==> config.mk <==
export PLATFORM = asap7
export DESIGN_NAME = re_stream_reader
export DESIGN_NICKNAME = d
export VERILOG_FILES = /design/src/rtl/mib_rx_pkg.sv /design/src/rtl/re_out_fifo.sv /design/src/rtl/re_stream_reader.sv
export SDC_FILE = /design/constraint.sdc
export NUM_CORES = 1
export LEC_CHECK = 0
export ABC_AREA = 1
export BUFFER_PORTS_ARGS = -buffer_cell BUFx2_ASAP7_75t_R
export CAP_MARGIN = 10
export CORE_ASPECT_RATIO = 0.6
export CORE_MARGIN = 1
export CORE_UTILIZATION = 50
export CORNER = BC
export DETAILED_ROUTE_END_ITERATION = 8
export PLACE_DENSITY = 0.72
export SETUP_SLACK_MARGIN = 15.0
export SYNTH_ARGS = -nofsm -noshare
export SYNTH_HDL_FRONTEND = slang
export SYNTH_SLANG_ARGS = --single-unit
==> constraint.sdc <==
# times in ps, capacitances in fF
create_clock -name clk -period 485 [get_ports clk]
set_clock_uncertainty 10 [all_clocks]
set_input_delay 72.75 -clock clk [delete_from_list [all_inputs] [get_ports clk]]
set_output_delay 72.75 -clock clk [all_outputs]
set_load 5 [all_outputs]
==> src/rtl/mib_rx_pkg.sv <==
// Shared constants for the MIB receive path: FSM state encoding for the RE
// stream reader and the DMRS grouping used when skipping PBCH DMRS REs.
package mib_rx_pkg;

  // One DMRS RE in every group of four REs (offset selected by nu_shift).
  localparam int unsigned RE_PER_DMRS_GROUP = 4;
  localparam int unsigned DMRS_SEL_W        = $clog2(RE_PER_DMRS_GROUP);

  // Reader FSM encoding.
  localparam int unsigned ST_W     = 2;
  localparam logic [1:0]  ST_IDLE  = 2'd0;
  localparam logic [1:0]  ST_READ  = 2'd1;
  localparam logic [1:0]  ST_DRAIN = 2'd2;

  // Output buffer occupancy counter width (holds 0..2).
  localparam int unsigned FIFO_CNT_W = 2;

  // True when the RE index (mod 4) lands on the DMRS offset.
  function automatic logic is_dmrs_re(input logic [DMRS_SEL_W-1:0] idx_lo,
                                      input logic [1:0]            nu);
    return idx_lo == nu;
  endfunction

endpackage

==> src/rtl/re_out_fifo.sv <==
// Two-entry output FIFO with valid/ready on the read side.
// Ports: clk, rst_n (async active-low), i_push/i_data/i_last (write, never
// pushed when full), o_valid/o_data/o_last/i_ready (stream), o_cnt (occupancy).
// Entry 0 is always the head, so o_data/o_last come straight from flops.
module re_out_fifo
  import mib_rx_pkg::*;
#(
  parameter int unsigned WIDTH = 32
) (
  input  logic                  clk,
  input  logic                  rst_n,
  input  logic                  i_push,
  input  logic [WIDTH-1:0]      i_data,
  input  logic                  i_last,
  output logic                  o_valid,
  output logic [WIDTH-1:0]      o_data,
  output logic                  o_last,
  input  logic                  i_ready,
  output logic [FIFO_CNT_W-1:0] o_cnt
);

  logic [WIDTH-1:0]      r_d0, r_d1, w_d0_nxt, w_d1_nxt;
  logic                  r_l0, r_l1, w_l0_nxt, w_l1_nxt;
  logic [FIFO_CNT_W-1:0] r_cnt, w_cnt_nxt;
  logic                  r_valid;
  logic                  w_pop;

  assign w_pop   = r_valid & i_ready;
  assign o_valid = r_valid;
  assign o_data  = r_d0;
  assign o_last  = r_l0;
  assign o_cnt   = r_cnt;

  // Next-entry selection for push/pop combinations.
  always_comb begin
    w_d0_nxt  = r_d0;
    w_l0_nxt  = r_l0;
    w_d1_nxt  = r_d1;
    w_l1_nxt  = r_l1;
    w_cnt_nxt = r_cnt;
    unique case ({i_push, w_pop})
      2'b10: begin
        if (r_cnt == 2'd0) begin
          w_d0_nxt = i_data;
          w_l0_nxt = i_last;
        end else begin
          w_d1_nxt = i_data;
          w_l1_nxt = i_last;
        end
        if (r_cnt != 2'd2) w_cnt_nxt = r_cnt + 2'd1;
      end
      2'b01: begin
        // Drop the head; a stale last flag must not linger on an empty buffer.
        w_d0_nxt  = r_d1;
        w_l0_nxt  = (r_cnt == 2'd2) & r_l1;
        w_cnt_nxt = r_cnt - 2'd1;
      end
      2'b11: begin
        if (r_cnt == 2'd1) begin
          w_d0_nxt = i_data;
          w_l0_nxt = i_last;
        end else begin
          w_d0_nxt = r_d1;
          w_l0_nxt = r_l1;
          w_d1_nxt = i_data;
          w_l1_nxt = i_last;
        end
      end
      default: ;
    endcase
  end

  // Storage registers.
  always_ff @(posedge clk or negedge rst_n) begin
    if (!rst_n) begin
      r_d0    <= '0;
      r_d1    <= '0;
      r_l0    <= 1'b0;
      r_l1    <= 1'b0;
      r_cnt   <= '0;
      r_valid <= 1'b0;
    end else begin
      r_d0    <= w_d0_nxt;
      r_d1    <= w_d1_nxt;
      r_l0    <= w_l0_nxt;
      r_l1    <= w_l1_nxt;
      r_cnt   <= w_cnt_nxt;
      r_valid <= (w_cnt_nxt != 2'd0);
    end
  end

endmodule

==> src/rtl/re_stream_reader.sv <==
// RE stream reader: scans length REs from a circular RAM starting at
// base_addr and streams the samples out over valid/ready.
// Ports: clk, rst (async active-low), start/base_addr/length/nu_shift (burst
// request, sampled in IDLE), ram_addr/ram_wre/ram_dout (1-cycle-latency RAM
// read port), m_data/m_valid/m_ready/m_last (stream), busy, done.
// Build option: PBCH_DMRS_SKIP_EN drops every RE whose index mod 4 equals
// nu_shift; without it every RE is emitted and nu_shift is ignored.
// ram_addr is combinational so a read can be issued in the same cycle the
// consumer frees a buffer slot, sustaining one sample per cycle.
module re_stream_reader
  import mib_rx_pkg::*;
#(
  parameter int unsigned RAM_WIDTH  = 32,
  parameter int unsigned RAM_DEPTH  = 240,
  parameter int unsigned ADDR_WIDTH = 10
) (
  input  logic                  clk,
  input  logic                  rst,
  input  logic                  start,
  input  logic [ADDR_WIDTH-1:0] base_addr,
  input  logic [ADDR_WIDTH-1:0] length,
  input  logic [1:0]            nu_shift,
  output logic [ADDR_WIDTH-1:0] ram_addr,
  output logic                  ram_wre,
  input  logic [RAM_WIDTH-1:0]  ram_dout,
  output logic [RAM_WIDTH-1:0]  m_data,
  output logic                  m_valid,
  input  logic                  m_ready,
  output logic                  m_last,
  output logic                  busy,
  output logic                  done
);

  localparam int unsigned SUM_W = ADDR_WIDTH + 1;

  logic [ST_W-1:0]       r_state, w_state_nxt;
  logic [ADDR_WIDTH-1:0] r_base, r_len, r_idx;
  logic                  r_inflight, r_infl_last, r_hold, r_busy, r_done;
  logic                  w_issue, w_adv, w_done_nxt, w_pop, w_room;
  logic                  w_skip, w_last_idx, w_last_emit, w_fifo_drains;
  logic [SUM_W-1:0]      w_sum;
  logic [ADDR_WIDTH-1:0] w_addr, w_len_m1;
  logic [FIFO_CNT_W-1:0] w_fifo_cnt, w_occ;

  // Circular address: base + index, folded back once past the last RAM word.
  assign w_sum  = {1'b0, r_base} + {1'b0, r_idx};
  assign w_addr = (w_sum >= SUM_W'(RAM_DEPTH)) ? ADDR_WIDTH'(w_sum - SUM_W'(RAM_DEPTH))
                                               : ADDR_WIDTH'(w_sum);

  assign w_len_m1   = r_len - ADDR_WIDTH'(1);
  assign w_last_idx = (r_idx == w_len_m1);

`ifdef PBCH_DMRS_SKIP_EN
  logic [1:0] r_nu;
  assign w_skip      = is_dmrs_re(r_idx[DMRS_SEL_W-1:0], r_nu);
  // Last emitted RE is the final index, or the one before it when the final
  // index is itself a DMRS RE.
  assign w_last_emit = w_last_idx |
                       ((r_idx == r_len - ADDR_WIDTH'(2)) &
                        is_dmrs_re(w_len_m1[DMRS_SEL_W-1:0], r_nu));
`else
  logic w_unused_nu;
  assign w_unused_nu = ^nu_shift;
  assign w_skip      = 1'b0;
  assign w_last_emit = w_last_idx;
`endif

  // Buffer slots left after this cycle's pop, counting the read in flight.
  assign w_pop         = m_valid & m_ready;
  assign w_occ         = w_fifo_cnt - {1'b0, w_pop} + {1'b0, r_inflight};
  assign w_room        = (w_occ < 2'd2);
  assign w_fifo_drains = (w_fifo_cnt == 2'd0) | ((w_fifo_cnt == 2'd1) & w_pop);

  assign ram_addr = w_issue ? w_addr : '0;
  assign ram_wre  = 1'b0;
  assign busy     = r_busy;
  assign done     = r_done;

  // Next-state and read-issue decode.
  always_comb begin
    w_state_nxt = r_state;
    w_issue     = 1'b0;
    w_adv       = 1'b0;
    w_done_nxt  = 1'b0;
    case (r_state)
      ST_IDLE: begin
        if (start) w_state_nxt = (length == '0) ? ST_DRAIN : ST_READ;
      end
      ST_READ: begin
        // Skipped REs advance the scan without needing a buffer slot.
        w_adv   = w_skip | w_room;
        w_issue = ~w_skip & w_room;
        if (w_adv && w_last_idx) w_state_nxt = ST_DRAIN;
      end
      ST_DRAIN: begin
        if (!r_hold && !r_inflight && w_fifo_drains) begin
          w_state_nxt = ST_IDLE;
          w_done_nxt  = 1'b1;
        end
      end
      default: w_state_nxt = ST_IDLE;
    endcase
  end

  // State, burst context and read pipeline registers.
  always_ff @(posedge clk or negedge rst) begin
    if (!rst) begin
      r_state     <= ST_IDLE;
      r_base      <= '0;
      r_len       <= '0;
      r_idx       <= '0;
      r_inflight  <= 1'b0;
      r_infl_last <= 1'b0;
      r_hold      <= 1'b0;
      r_busy      <= 1'b0;
      r_done      <= 1'b0;
`ifdef PBCH_DMRS_SKIP_EN
      r_nu        <= '0;
`endif
    end else begin
      r_state     <= w_state_nxt;
      r_done      <= w_done_nxt;
      r_busy      <= (w_state_nxt != ST_IDLE) | w_done_nxt;
      r_inflight  <= w_issue;
      r_infl_last <= w_issue & w_last_emit;
      if (r_state == ST_IDLE && start) begin
        r_base <= base_addr;
        r_len  <= length;
        r_idx  <= '0;
        // A zero-length burst waits one cycle in DRAIN, matching the
        // start-to-output spacing of the read pipeline.
        r_hold <= (length == '0);
`ifdef PBCH_DMRS_SKIP_EN
        r_nu   <= nu_shift;
`endif
      end else begin
        r_hold <= 1'b0;
        if (w_adv) r_idx <= r_idx + ADDR_WIDTH'(1);
      end
    end
  end

  // Read data lands in the buffer one cycle after the address is sampled.
  re_out_fifo #(.WIDTH(RAM_WIDTH)) u_fifo (
    .clk     (clk),
    .rst_n   (rst),
    .i_push  (r_inflight),
    .i_data  (ram_dout),
    .i_last  (r_infl_last),
    .o_valid (m_valid),
    .o_data  (m_data),
    .o_last  (m_last),
    .i_ready (m_ready),
    .o_cnt   (w_fifo_cnt)
  );

endmodule
==> results of run 1 <==
==> logic make-up (layout without fill, tap and decap cells) <==
logic type,count (synthesis),in the layout
other,2,107
adder cells (fa/ha/maj),2,2
buffers and inverters,125,215
flip-flops,106,106
AO/OA/AOI/OAI,183,183
XOR/XNOR,33,33
AND/OR/NAND/NOR,245,245
==> through the flow <==
step                hold slack (ps)  utilization
floorplan                      33.7            -
global placement               36.6        0.576
detailed placement             37.2        0.576
CTS                            19.2        0.587
global route                   17.7        0.587
finish                         20.5        0.587
==> registers in the layout, summed over array words and instances, names as in the netlist <==
name and cells:
r_infl_last 1, u_fifo.r_l1 1, r_idx 10, r_hold 1, done 1, r_state 2, r_len 10, u_fifo.o_cnt 2
r_inflight 1, r_base 10, u_fifo.r_d1 32, u_fifo.o_last 1, busy 1, u_fifo.o_valid 1, u_fifo.o_data 32
==> worst paths after layout <==
| kind | start | endpoint | slack [ps] |
|---|---|---|---|
| min in group asynchronous | rst | u_fifo.r_d1[15] | 28 |
| hold / removal | base_addr[9] | r_base[9] | 21 |
| setup / recovery | r_idx[1] | ram_addr[8] | 37 |
| max in group asynchronous | rst | r_base[0] | 326 |
| hold reg to reg | r_idx[3] | r_idx[3] | 38 |
| setup reg to reg | r_inflight | u_fifo.o_data[12] | 179 |
==> routing by layer <==
layer	routed length [um]	share of wire	vias up
M7	0	0	-
M4	168	0.092	67
M6	0	0	0
M5	58	0.032	0
M1	-	-	2499
M3	847	0.47	374
M2	746	0.41	3564
==> cell usage in the layout, fill, tap and decap left out, drive strengths merged <==
cell type  netlist  final
AND2            11     11
AND3            19     19
AND4             1      1
AND5             1      1
AO21            66     66
AO211            2      2
AO32             1      1
AOI21           23     23
BUF             34    121
DFFASRHQN      106    106
FA               1      1
INV             91     94
MAJ              1      1
NAND2           79     79
NAND3           14     14
NOR2           104    104
NOR3             5      5
OA21            40     40
OA211            1      1
OA22            32     32
OAI21           18     18
OR2              8      8
OR3              1      1
OR4              2      2
TIEHI            1    106
TIELO            1      1
XNOR2            8      8
XOR2            25     25
==> layout make-up <==
cell class                      instances  share of cell area
Clock buffer                           13              0.0163
Clock inverter                          3             0.00265
Inverter                               91              0.0365
Multi-Input combinational cell        463               0.444
Sequential cell                       106               0.365
Tap cell                               78              0.0206
Tie cell                              107              0.0425
Timing Repair Buffer                  108              0.0734
==> flow_metrics.env, run 1 <==
export IMPL_outcome="finished, final reports clean"
export IMPL_crit_cells=10
export IMPL_fin_cells=969
export IMPL_clk_path_buf_depth=2
export IMPL_crit_fanout=8
export IMPL_synth_seq_cells=106
export IMPL_fmax_mhz=2230
export IMPL_drive_above_1_share=0.288
export IMPL_worstSetupStartpointType="flop"
export IMPL_seqCellArea_um2=40.2
export IMPL_first_pass_iters=4
export IMPL_cp_required_ps=402
export IMPL_gr_usage_m2=0.220
export IMPL_crit_type="reg2out"
export IMPL_ys_top_cells_by_area="DFFASRHQNx1, NOR2x1, NAND2x1"
export IMPL_yosysMostFrequentCell="DFFASRHQNx1"
export IMPL_root_buffer="BUFx4"
export IMPL_synth_simple_area_share=0.241
export IMPL_synth_compound_area_frac=0.208
export IMPL_synth_seq_area_share=0.419
export IMPL_first_global_vias=6373
export IMPL_cts_htree_levels=3
export IMPL_die_y_um=12.7
export IMPL_slowest_delay_ps=74
export IMPL_route_detailed_drc=0
export IMPL_gp_congestion=0.553
export IMPL_yosysWarnings=1
export IMPL_drtIter0Drc=203
export IMPL_synth_comb_area_leader="simple AND/OR/NAND/NOR gates"
export IMPL_numPortBuffers=101
export IMPL_area_growth_syn_to_layout_pct=14.8
export IMPL_vias=6504
export IMPL_crit_buf_inv=1
export IMPL_netlist_instances=696
export IMPL_coreArea_um2=188
export IMPL_grt_util_m3=0.172
export IMPL_relSlewSlack=0.427
export IMPL_grt_total_usage=0.0908
export IMPL_arrival_ps=365
export IMPL_synthesis_area_um2=96.0
export IMPL_hpwl_um=1370
export IMPL_wl_um=1820
export IMPL_cts_setup_buffers=0
export IMPL_final_hold_violation_count=0
export IMPL_fin_ws_ps=37.5
export IMPL_synthAdderAreaFrac=0.00349
export IMPL_num_rows=39
export IMPL_wl_per_cell_um=1.88
export IMPL_finalSetupTns_ps=0
export IMPL_postPlaceCellArea_um2=108
export IMPL_ioPinCount=105
export IMPL_postRouteAntennaNets=0
export IMPL_nets=945
export IMPL_worstHoldPathType="in2reg"
export IMPL_vias_per_cell=6.71
export IMPL_numPlacedInstances=953
export IMPL_multi_input_area_um2=48.9
export IMPL_maxSlewViolCount=0
export IMPL_clk_latency_ps=52
export IMPL_cp_cell_sequence="FAx1 -> AO211x2 -> NAND2x1 -> XOR2x2 -> OAI21x1 -> NOR2x2 -> AOI21x1 -> AO21x1 -> NOR2x1 -> BUFx2"
export IMPL_gr_usage_m4=0.0322
export IMPL_worstMarginPinSlew_ps=183
export IMPL_cpMaxStageDelayCell="DFFASRHQNx1"
export IMPL_grt_ovfl_total=0
export IMPL_die_area_um2=253
export IMPL_yosysTopAreaCell="DFFASRHQNx1"
export IMPL_yosys_top_cells_count="DFFASRHQNx1, NOR2x1, INVx1, NAND2x1, AO21x1"
export IMPL_cts_tree="done"
export IMPL_finalSetupViolCount=0
export IMPL_synthDistinctLibCells=36
export IMPL_synth_flop_cell="DFFASRHQNx1"
export IMPL_grt_max_degree=68
export IMPL_fin_crit_sh=0.923
export IMPL_synthXorXnorAreaFrac=0.0557
export IMPL_diodes=0
export IMPL_clk_pin_slew_ps=25
export IMPL_min_period_ps=448
export IMPL_design_area_um2=110
export IMPL_syn_area_per_cell_um2=0.138
export IMPL_reg2reg_depth=7
export IMPL_async_flop_share=1.00
export IMPL_synth_top_area_share=0.419
export IMPL_nFillCells=1041
export IMPL_cap_violations=0
export IMPL_holdPathStages=2
export IMPL_end_kind="output pin"
export IMPL_grt_pass1_wl_um=3000
export IMPL_hold_buffers=0
export IMPL_die_x_um=19.9
export IMPL_pre_cts_ws_ps=92.6
export IMPL_cts_made_buffers=9
export IMPL_grt_busiest_layer="M2"
export IMPL_rsz0062_at_grt="false"
export IMPL_post_cts_resized=0
export IMPL_critical_path_top_delay_family="compound AO/OA/AOI/OAI gates"
export IMPL_cts_sinks=106
export IMPL_start_util=0.512
Power of run 1 is left out: the tool's default activity adds up to more than one toggle a clock period on the data nets, which glitch-free logic cannot reach.
==> run 2, diff against run 1 <==
clock period = 420 ps   (was 485 ps; I/O delays follow)
==> run 2 against run 1 <==
  * Count of clock-buffer cells in the layout shrank 3
  * Non-clock buffer count rose by 24
  * Hold slack worse by 8.3 ps
  * Cell area grew 2.2%
  * Final cell count grew 2.5%
  * Critical path depth is 1 higher
  * Sequential cell count is the same
  * Critical path type unchanged
  * First-iteration DRC count down 24%
  * Routed wire length up 2.1%
  * Utilization grew 1.3 points
  * Register-to-register slack got worse by 47 ps
  * Sequential share of layout area fell by 0.80 points
==> flow_metrics.env, run 2 (same netlist as run 1, synthesis figures left out) <==
export IMPL_fin_crit_sh=0.945
export IMPL_vias=6623
export IMPL_die_x_um=19.9
export IMPL_min_period_ps=397
export IMPL_worstHoldPathType="in2reg"
export IMPL_drt_m2_wl_um=765
export IMPL_clk_latency_ps=51
export IMPL_design_area_um2=113
export IMPL_hp_start="length[7]"
export IMPL_root_buffer="BUFx4"
export IMPL_critical_path_top_delay_family="compound AO/OA/AOI/OAI gates"
export IMPL_cts_htree_levels=3
export IMPL_relSlewSlack=0.360
export IMPL_gp_congestion=0.547
export IMPL_cp_cell_sequence="NOR2x1 -> BUFx3 -> AO211x2 -> NAND2x1 -> XOR2x2 -> OAI21x1 -> NOR2x2 -> AOI21x1 -> AO21x1 -> NOR2x1 -> BUFx2"
export IMPL_fmax_mhz=2520
export IMPL_hpwl_um=1410
export IMPL_ioPinCount=105
export IMPL_final_cell_mix="DFFASRHQNx1, TIEHIx1, BUFx2"
export IMPL_clk_pin_slew_ps=25
export IMPL_area_growth_syn_to_layout_pct=17.4
export IMPL_pre_cts_ws_ps=44.9
export IMPL_grt_total_usage=0.0908
export IMPL_wl_m4_um=173
export IMPL_start_util=0.512
export IMPL_crit_fanout=6
export IMPL_seqCellArea_um2=40.2
export IMPL_arrival_ps=324
export IMPL_diodes=0
export IMPL_coreArea_um2=188
export IMPL_drive_above_1_share=0.308
export IMPL_first_global_vias=6348
export IMPL_finalSetupViolCount=0
export IMPL_multi_input_area_um2=48.9
export IMPL_r2r_start="r_len[1]"
export IMPL_wl_per_cell_um=1.87
export IMPL_worstSetupStartpointType="flop"
export IMPL_postPlaceCellArea_um2=108
export IMPL_crit_buf_inv=2
export IMPL_cpMaxStageDelayCell="DFFASRHQNx1"
export IMPL_nFillCells=999
export IMPL_numPortBuffers=101
export IMPL_wl_m3_um=868
export IMPL_postRouteAntennaNets=0
export IMPL_drtIter0Drc=155
export IMPL_fin_ws_ps=23.0
export IMPL_nets=969
export IMPL_end_kind="output pin"
export IMPL_finalSetupTns_ps=0
export IMPL_worstMarginPinSlew_ps=205
export IMPL_route_detailed_drc=0
export IMPL_die_area_um2=253
export IMPL_cts_sinks=106
export IMPL_wl_um=1860
export IMPL_grt_max_degree=50
export IMPL_first_pass_iters=3
export IMPL_cap_violations=0
export IMPL_slowest_delay_ps=62
export IMPL_startpoint="r_idx[2]"
export IMPL_crit_type="reg2out"
export IMPL_outcome="finished, final reports clean"
export IMPL_rrSetupSlack_ps=132
export IMPL_maxSlewViolCount=0
export IMPL_hold_buffers=0
export IMPL_rsz0062_at_grt="true"
export IMPL_cp_required_ps=347
export IMPL_grt_ovfl_total=0
export IMPL_final_hold_violation_count=0
export IMPL_vias_per_cell=6.67
export IMPL_cts_tree="done"
export IMPL_die_y_um=12.7
export IMPL_cts_made_buffers=9
export IMPL_crit_path_frequent_cell="NOR2x1"
export IMPL_clk_path_buf_depth=2
export IMPL_grt_pass1_wl_um=3020
export IMPL_num_rows=39
==> run 2: path summary, 6_finish.rpt <==
kind | endpoint | cells after the start
setup / recovery | ram_addr[9] | 11
max in group asynchronous | u_fifo.r_d1[3] | 2
setup reg to reg | busy | 10
min in group asynchronous | u_fifo.o_data[16] | 1
hold / removal | r_len[7] | 2
hold reg to reg | u_fifo.r_l1 | 2
==> run 2: area by class of cell <==
| class | count | area share |
|---|---|---|
| repair buffers | 132 | 0.0916 |
| clock inverters | 6 | 0.0116 |
| clock buffers | 10 | 0.00880 |
| tie cells | 107 | 0.0415 |
| flip-flops and latches | 106 | 0.357 |
| inverters | 91 | 0.0358 |
| well taps | 78 | 0.0202 |
| multi-input cells | 463 | 0.434 |
==> run 2: per-layer routing <==
layer	track usage	up-vias	part of all wire
M2	0.225	3664	0.41
M7	0	-	0
M1	-	2545	-
M6	0	0	0
M4	0.0306	68	0.093
M3	0.170	346	0.47
M5	0.0223	0	0.027
==> run 2: repair_timing <==
item | in CTS | in global routing
setup buffers | 5 | 17
gates resized for setup | 1 | 1
pin swaps | 5 | 6
cloned | 0 | 0
setup endpoints to repair | 5 | 5
==> run 2: stage by stage <==
| stage | util | cells | hold WS [ps] |
|---|---|---|---|
| floorplan | - | 801 | 33.7 |
| global placement | 0.578 | 955 | 36.9 |
| detailed placement | 0.578 | 955 | 37.2 |
| CTS | 0.592 | 976 | 10.9 |
| global route | 0.601 | 993 | 8.49 |
| finish | 0.601 | 993 | 12.2 |
==> run 2: worst register-to-register path, stage delays in order (launching register included) <==
cell	delay, ps
DFFASRHQNx1	55
NAND2x1	30
NOR2x2	22
NAND3x1	26
NOR2x1	28
XOR2x2	31
XOR2x2	28
NOR2x1	10
AOI21x1	13
NOR3x1	12
NAND2x1	11
Power of run 2 is left out for the same reason.
